==> config.mk <==
export PLATFORM = asap7
export DESIGN_NAME = cam_capture_core
export DESIGN_NICKNAME = d
export VERILOG_FILES = /design/src/rtl/cam_capture_pkg.sv /design/src/rtl/cam_capture_cdc_sync_2ff.sv /design/src/rtl/cam_capture_core.sv
export SDC_FILE = /design/constraint.sdc
export NUM_CORES = 1
export LEC_CHECK = 0
export BUFFER_PORTS_ARGS = -buffer_cell BUFx2_ASAP7_75t_R
export CORE_MARGIN = 1.5
export CORE_UTILIZATION = 45
export CORNER = TC
export DETAILED_ROUTE_END_ITERATION = 10
export PLACE_DENSITY = 0.67
export SETUP_SLACK_MARGIN = 40.0
export SLEW_MARGIN = 25
export SYNTH_ARGS = -nofsm -noshare
export SYNTH_HDL_FRONTEND = slang
export SYNTH_HIERARCHICAL = 1
export SYNTH_MINIMUM_KEEP_SIZE = 0
export SYNTH_SLANG_ARGS = --single-unit
==> constraint.sdc <==
# times in ps, capacitances in fF
create_clock -name pclk_24 -period 542 [get_ports pclk_24]
set_input_delay 54.2 -clock pclk_24 [delete_from_list [all_inputs] [get_ports pclk_24]]
set_output_delay 54.2 -clock pclk_24 [all_outputs]
set_load 2 [all_outputs]
==> src/rtl/cam_capture_pkg.sv <==
// rtl/cam_capture_pkg.sv - shared state type, widths and parameter checks for the camera capture core
package cam_capture_pkg;

  localparam int X_W = 10;
  localparam int Y_W = 9;

  typedef enum logic [1:0] {
    IDLE,
    WAIT_VS,
    WAIT_VS_LOW,
    ACTIVE
  } cap_state_e;

  function automatic bit decim_legal(input int decim);
    return (decim == 1) || (decim == 2) || (decim == 4);
  endfunction

  function automatic bit bpp_legal(input int bpp);
    return (bpp == 1) || (bpp == 2);
  endfunction

  // Decimation is a power of two, so divide and modulo become shift and mask.
  function automatic int decim_shift(input int decim);
    return (decim == 4) ? 2 : (decim == 2) ? 1 : 0;
  endfunction

endpackage

==> src/rtl/cam_capture_cdc_sync_2ff.sv <==
// rtl/cam_capture_cdc_sync_2ff.sv - two-flop level synchroniser for the capture enable
module cdc_sync_2ff (
  input  logic clk,
  input  logic reset_n,
  input  logic level,
  output logic synced
);

  logic meta;

  always_ff @(posedge clk) begin
    if (!reset_n) begin
      meta   <= 1'b0;
      synced <= 1'b0;
    end else begin
      meta   <= level;
      synced <= meta;
    end
  end

endmodule

==> src/rtl/cam_capture_core.sv <==
// rtl/cam_capture_core.sv - DVP-style sensor capture: frame-aligned start, pixel assembly,
// decimation and a one-entry valid/ready output register
module cam_capture_core
  import cam_capture_pkg::*;
#(
  parameter int BYTES_PER_PIX = 2,
  parameter int H_ACTIVE      = 320,
  parameter int V_ACTIVE      = 240,
  parameter int DECIM         = 1
) (
  input  logic                       pclk_24,
  input  logic                       reset_n,
  input  logic                       start,
  input  logic                       vsync,
  input  logic                       href,
  input  logic [7:0]                 d,
  output logic [BYTES_PER_PIX*8-1:0] pix_data,
  output logic                       pix_valid,
  input  logic                       pix_ready,
  output logic [X_W-1:0]             pix_x,
  output logic [Y_W-1:0]             pix_y,
  output logic                       pix_sof,
  output logic                       pix_sol,
  output logic                       frame_done,
  output logic [7:0]                 frame_cnt,
  output logic                       overflow
);

  if (!decim_legal(DECIM)) begin : g_bad_decim
    $error("cam_capture_core: DECIM must be 1, 2 or 4");
  end
  if (!bpp_legal(BYTES_PER_PIX)) begin : g_bad_bpp
    $error("cam_capture_core: BYTES_PER_PIX must be 1 or 2");
  end

  localparam int             DSH    = decim_shift(DECIM);
  localparam logic [X_W-1:0] X_MAX  = X_W'(H_ACTIVE);
  localparam logic [Y_W-1:0] Y_MAX  = Y_W'(V_ACTIVE);
  localparam logic [X_W-1:0] X_MASK = X_W'(DECIM - 1);
  localparam logic [Y_W-1:0] Y_MASK = Y_W'(DECIM - 1);

  cap_state_e state_q, state_d;
  logic       start_s;

  logic           href_q;
  logic           byte_cnt_q;
  logic [7:0]     byte_hi_q;
  logic [X_W-1:0] x_q;
  logic [Y_W-1:0] y_q;

  logic active, frame_end, sample, line_end, last_byte, keep, enter_idle;
  logic [BYTES_PER_PIX*8-1:0] assembled;

  cdc_sync_2ff u_start_sync (
    .clk     (pclk_24),
    .reset_n (reset_n),
    .level   (start),
    .synced  (start_s)
  );

  always_ff @(posedge pclk_24) begin
    if (!reset_n) state_q <= IDLE;
    else          state_q <= state_d;
  end

  always_comb begin
    state_d = state_q;
    case (state_q)
      IDLE:        if (start_s) state_d = WAIT_VS;
      WAIT_VS:     if (vsync)   state_d = WAIT_VS_LOW;
      WAIT_VS_LOW: if (!vsync)  state_d = ACTIVE;
      ACTIVE:      if (vsync)   state_d = start_s ? WAIT_VS_LOW : IDLE;
      default:                  state_d = IDLE;
    endcase
  end

  assign active     = (state_q == ACTIVE);
  assign frame_end  = active && vsync;
  assign sample     = active && !vsync && href;
  assign line_end   = active && !vsync && href_q && !href;
  assign last_byte  = (BYTES_PER_PIX == 1) || byte_cnt_q;
  assign enter_idle = (state_d == IDLE) && (state_q != IDLE);

  // Out-of-window pixels fall out here without touching overflow.
  assign keep = sample && last_byte && (x_q < X_MAX) && (y_q < Y_MAX) &&
                ((x_q & X_MASK) == '0) && ((y_q & Y_MASK) == '0);

  if (BYTES_PER_PIX == 2) begin : g_two_byte
    assign assembled = {byte_hi_q, d};
  end else begin : g_one_byte
    assign assembled = d;
  end

  // Raw source position; cleared outside ACTIVE so every frame starts at (0,0).
  always_ff @(posedge pclk_24) begin
    if (!reset_n) begin
      href_q     <= 1'b0;
      byte_cnt_q <= 1'b0;
      byte_hi_q  <= '0;
      x_q        <= '0;
      y_q        <= '0;
    end else begin
      href_q <= href;
      if (!active) begin
        byte_cnt_q <= 1'b0;
        x_q        <= '0;
        y_q        <= '0;
      end else if (line_end) begin
        byte_cnt_q <= 1'b0;
        x_q        <= '0;
        if (y_q != Y_MAX) y_q <= y_q + 1'b1;
      end else if (sample) begin
        byte_cnt_q <= !last_byte;
        if (!last_byte) byte_hi_q <= d;
        if (last_byte && (x_q != X_MAX)) x_q <= x_q + 1'b1;
      end
    end
  end

  always_ff @(posedge pclk_24) begin
    if (!reset_n) begin
      pix_valid  <= 1'b0;
      pix_data   <= '0;
      pix_x      <= '0;
      pix_y      <= '0;
      pix_sof    <= 1'b0;
      pix_sol    <= 1'b0;
      frame_done <= 1'b0;
      frame_cnt  <= '0;
      overflow   <= 1'b0;
    end else begin
      frame_done <= frame_end;
      if (frame_end) frame_cnt <= frame_cnt + 8'd1;

      if (keep && (!pix_valid || pix_ready)) begin
        pix_valid <= 1'b1;
        pix_data  <= assembled;
        pix_x     <= x_q >> DSH;
        pix_y     <= y_q >> DSH;
        pix_sof   <= (x_q == '0) && (y_q == '0);
        pix_sol   <= (x_q == '0);
      end else if (pix_ready) begin
        pix_valid <= 1'b0;
      end

      if (enter_idle)                        overflow <= 1'b0;
      else if (keep && pix_valid && !pix_ready) overflow <= 1'b1;
    end
  end

endmodule

==> impl_metrics.py, run 1 <==
metrics = {
    "run_status": {
        "status": "complete, no violations",
    },
    "layout": {
        "nFillCells": 602,
        "drive_gt1_share_pct": 34.3,
        "nNetsFinal": 464,
        "area_growth_pct": 10.5,
        "fin_area_um2": 58.3,
        "antennaDiodeCount": 0,
        "mostFrequentLayoutCells": "DFFHQNx1, INVx1, BUFx2",
        "final_common_cell": "DFFHQNx1",
        "post-route-util_pct": 51.3,
    },
    "global_routing": {
        "grt_overflow_total": 0,
        "grt_pass1_vias": 3466,
        "grt_max_degree": 66,
        "grt_pass1_wl_mm": 1.68,
        "grtUsageTotal_pct": 6.62,
    },
    "yosys": {
        "ys.flop_type": "DFFHQNx1",
        "synth.ff_latch_count": 81,
        "ys_warn_count": 33,
        "async_flop_share_pct": 0,
        "synth_nets": 424,
        "avgSynthCellArea_um2": 0.129,
        "synth.distinct_cells": 29,
        "syn_inst": 410,
        "ys_seq_area_share_pct": 44.7,
        "netlist_area_um2": 52.8,
    },
    "drt": {
        "firstDrtPassIters": 4,
        "remaining_drc_errors": 0,
        "dr_wl_m3_um": 462,
        "viasPerCell": 7.21,
        "detail_route.wl_per_cell_um": 1.95,
        "wl_m4_um": 109,
        "wirelength_mm": 1.04,
        "route.vias.total": 3841,
        "drt_iter0_markers": 52,
        "wl_m2_um": 438,
        "highest_layer": "M5",
        "ant_nets": 0,
    },
    "timing": {
        "worst_slew_pin_slew_ps": 224,
        "rsz0062_at_grt": "no",
        "fmax_mhz": 2560,
        "slew_headroom_pct": 30.1,
        "hold_viol": 0,
        "fin_crit_sh_pct": 71.9,
        "finalSetupTns_ps": 0,
        "drv_slew": 0,
        "setup_viol": 0,
        "timing.final.crit_period_ps": 390,
        "fin_skew_ps": 4.07,
    },
    "pwr": {
        "ir_drop_uv": 2590,
        "powerDensity_mw_per_mm2": 4920,
        "power_leakage_nw": 56.3,
        "power_uw": 287,
    },
    "clock_network": {
        "clk_path_buf_depth": 2,
        "cts_tree": "done",
        "cts_buffers": 9,
        "cts_resized": 0,
        "root_buffer": "BUFx4",
        "clk_pin_slew_ps": 25,
        "clock_sinks": 81,
        "hold_buffers": 0,
        "post_cts.repair.setup_buffers": 0,
        "htree_num_levels": 3,
        "clock_latency_ps": 64,
    },
    "critical_path": {
        "worst_setup_path_end_kind": "flop",
        "cp_max_fo": 26,
        "critPathKind": "flop to flop",
        "worstPathRequired_ps": 600,
        "critPathLaunchType": "flop",
        "worstPathArrival_ps": 448,
    },
    "floorplan": {
        "start_util_pct": 46.4,
        "num_rows": 39,
        "dieHeight_um": 13.8,
        "dieWidth_um": 13.8,
        "io_pins": 62,
        "core_area_um2": 114,
        "die-area_um2": 191,
    },
    "flow_run": {
        "drv_cap": 0,
    },
    "place": {
        "dp_hpwl_um": 717,
        "port-buffer-count": 61,
        "dpl_cell_area_um2": 56.8,
        "place_congestion": 0.543,
    },
    "min_path": {
        "hold_path.class": "primary input to flop",
    },
}
-- per-stage QoR --
stage / hold slack, ps / worst slack [ps] / std cells
global placement: 59.6 / 171 / 517
detailed placement: 59.5 / 166 / 517
CTS: 4.78 / 161 / 533
global route: 1.88 / 145 / 533
floorplan: 58.9 / 252 / 410
finish: 7.33 / 152 / 533
-- critical path, cell delays in order, from the launching register on --
cell and delay, ps:
DFFHQNx1 74, OR2x2 45, OR4x1 101, BUFx3 62, OR5x1 52, OA211x2 37
-- power by group --
| group | leakage [nW] | switching [mW] | internal [mW] |
|---|---|---|---|
| logic | 36.8 | 0.00448 | 0.00260 |
| registers | 17.7 | 0.000868 | 0.177 |
| clock network | 1.71 | 0.0593 | 0.0435 |
| total | 56.3 | 0.0647 | 0.223 |
-- logic make-up after synthesis --
kind of cell / after synthesis / share of synthesized area, %
xor+xnor: 4 / 1.21
flops: 81 / 44.7
simple gates: 140 / 26.5
compound gates: 73 / 15.7
buf+inv: 112 / 11.8
-- final timing paths --
check / from / to / slack [ps] / cells past startpoint
worst max-delay path: state_q[0] / pix_x[7] / 152 / 5
worst min-delay path: start / u_start_sync/meta / 7 / 2
worst max register to register: state_q[0] / pix_x[7] / 152 / 5
worst min register to register: pix_y[8] / pix_y[8] / 59 / 2
-- state kept, by name (all words and copies together) (netlist names), 2 cells and up --
name,flops
byte_hi_q,8
frame_cnt,8
pix_data,16
pix_x,10
pix_y,9
state_q,2
x_q,10
y_q,9
-- synthesized netlist by cell type, types with 2 or more instances --
master	number	area, um^2
NOR2x1	6	0.525
AND4x1	8	0.816
OA21x2	4	0.408
OR3x1	13	1.14
AND5x1	3	0.350
INVx1	78	3.41
BUFx2	27	1.97
BUFx6f	5	0.729
AND2x2	12	1.05
NOR3x1	2	0.321
XNOR2x2	3	0.481
OR5x1	37	4.32
OR4x1	12	1.22
OAI21x1	8	0.933
OA211x2	49	5.72
NAND2x1	18	1.57
AO21x1	8	0.700
DFFHQNx1	81	23.6
OR2x2	6	0.525
AND3x1	21	1.84
-- area by class of cell --
cell class                 instances  area (um^2)  share of cell area [%]
sequential                        81         23.6                    40.5
inverter                          79         3.47                    5.95
multi-input combinational        217         22.9                    39.3
timing repair buffer              62         4.53                    7.77
tap                               78         2.27                    3.90
clock inverter                     2        0.146                   0.250
clock buffer                      14         1.37                    2.35
-- routing by layer --
| layer | track usage [%] | up-vias |
|---|---|---|
| M4 | 3.17 | 32 |
| M7 | 0 | - |
| M3 | 12.0 | 213 |
| M5 | 2.33 | 0 |
| M6 | 0 | 0 |
| M2 | 15.1 | 2070 |
| M1 | - | 1526 |
No activity file was read; power rests on OpenSTA's default activity.
==> run 2, diff against run 1 <==
Clock period 542 ps to 375 ps, I/O delays scaled along.
==> run 2 against run 1 <==
Effect of this change: sequential power grew 45%; largest cell class unchanged; critical path type unchanged; utilization grew 1.4 points; sequential cell count did not move.
==> impl_metrics.py, run 2 (same netlist as run 1, synthesis figures left out) <==
metrics = {
    "timing": {
        "rsz0062_at_grt": "no",
        "worst_slew_pin_slew_ps": 136,
        "whs_ps": 4.20,
        "slew_headroom_pct": 57.6,
        "hold_viol": 0,
        "timing.final.crit_period_ps": 308,
        "finalSetupTns_ps": 0,
        "fin_crit_sh_pct": 82.1,
        "drv_slew": 0,
        "setup_viol": 0,
        "fmax_mhz": 3250,
        "fin_skew_ps": 3.95,
    },
    "global_routing": {
        "grt_pass1_vias": 3502,
        "grtUsageTotal_pct": 6.64,
        "grt_overflow_total": 0,
        "grt_max_degree": 36,
        "grt_pass1_wl_mm": 1.68,
    },
    "critical_path": {
        "r2r_slack_ps": 67,
        "critPathKind": "flop to flop",
        "rr_worst_depth": 5,
        "worstPathArrival_ps": 366,
        "reg2reg_to": "pix_sof",
        "rr_startpoint": "state_q[0]",
        "cp_max_fo": 24,
        "worst_setup_path_end_kind": "flop",
        "worstPathRequired_ps": 433,
        "critPathLaunchType": "flop",
        "crit_path_start": "state_q[0]",
        "crit_end": "pix_sof",
    },
    "drt": {
        "viasPerCell": 7.18,
        "ant_nets": 0,
        "wirelength_mm": 1.05,
        "firstDrtPassIters": 3,
        "route.vias.total": 3894,
        "detail_route.wl_per_cell_um": 1.93,
        "remaining_drc_errors": 0,
        "drt_iter0_markers": 74,
    },
    "run_status": {
        "status": "complete, no violations",
    },
    "floorplan": {
        "num_rows": 39,
        "start_util_pct": 46.4,
        "die-area_um2": 191,
        "dieWidth_um": 13.8,
        "io_pins": 62,
        "core_area_um2": 114,
        "dieHeight_um": 13.8,
    },
    "clock_network": {
        "hold_buffers": 2,
        "htree_num_levels": 3,
        "clk_path_buf_depth": 2,
        "cts_buffers": 9,
        "cts_resized": 0,
        "clock_latency_ps": 63,
        "clock_sinks": 81,
        "root_buffer": "BUFx4",
        "clk_pin_slew_ps": 25,
        "post_cts.repair.setup_buffers": 0,
        "cts_tree": "done",
    },
    "layout": {
        "largest_reg_flops": 16,
        "regMostFlops": "pix_data",
        "multi_input_area_um2": 22.9,
        "register_area_um2": 23.6,
        "antennaDiodeCount": 0,
        "final_common_cell": "DFFHQNx1",
        "nFillCells": 623,
        "final_cells": 542,
        "drive_gt1_share_pct": 35.6,
        "nNetsFinal": 474,
        "largestRegisters": "pix_data x16, pix_x x10, x_q x10",
        "mostFrequentLayoutCells": "DFFHQNx1, INVx1, BUFx2",
        "area_growth_pct": 13.5,
    },
    "place": {
        "dp_hpwl_um": 758,
        "dp.cells": 525,
        "place_congestion": 0.539,
        "port-buffer-count": 61,
    },
    "pwr": {
        "ir_drop_uv": 2910,
        "power_uw": 471,
        "powerDensity_mw_per_mm2": 7850,
        "power_leakage_nw": 59.4,
    },
    "flow_run": {
        "drv_cap": 0,
    },
    "min_path": {
        "hold_path.class": "primary input to flop",
        "whs_path_depth": 2,
    },
}
[run 2: cell types whose count changed in the layout (fill, tap and decap cells not counted), sizes merged]
cell	delta
BUF	+10
INV	-1
[run 2: where the power goes]
group	total, mW	switching (mW)	internal [mW]
Combinational	0.0109	0.00666	0.00419
Clock	0.204	0.0879	0.116
Sequential	0.256	0.00123	0.255
[run 2: through the flow]
stage / utilization (%) / area (um^2) / setup WS (ps)
6_report: 52.7 / 60.0 / 67.1
2_1_floorplan: - / 52.8 / 84.9
5_1_grt: 52.7 / 60.0 / 60.0
3_3_place_gp: 50.6 / 57.5 / 80.1
3_5_place_dp: 50.6 / 57.5 / 75.0
4_1_cts: 52.7 / 60.0 / 69.1
[run 2: layer usage]
| metal | track usage (%) | routed length (um) |
|---|---|---|
| M7 | 0 | 0 |
| M6 | 0 | 0 |
| M5 | 2.05 | 25 |
| M4 | 2.39 | 95 |
| M3 | 12.2 | 475 |
| M2 | 15.9 | 451 |
[run 2: how the worst min path moves through the flow]
stage / start / to / slack, ps
floorplan: reset_n / u_start_sync/synced / 42
global placement: start / u_start_sync/meta / 61
detailed placement: start / u_start_sync/meta / 61
CTS: vsync / frame_done / 2
global route: d[4] / byte_hi_q[4] / 1
finish: vsync / frame_done / 4
[run 2: final cells by class]
class | count | share of cell area (%)
clock inverters | 1 | 0.170
clock buffers | 14 | 3.62
flip-flops and latches | 81 | 39.4
multi-input cells | 217 | 38.3
repair buffers | 72 | 8.97
well taps | 78 | 3.79
inverters | 79 | 5.79
[run 2: worst max-delay path, stage by stage (launching register included)]
cell and delay (ps):
DFFHQNx1 74, OR2x2 45, OR4x1 45, BUFx3 37, OR4x1 52, AO33x2 46
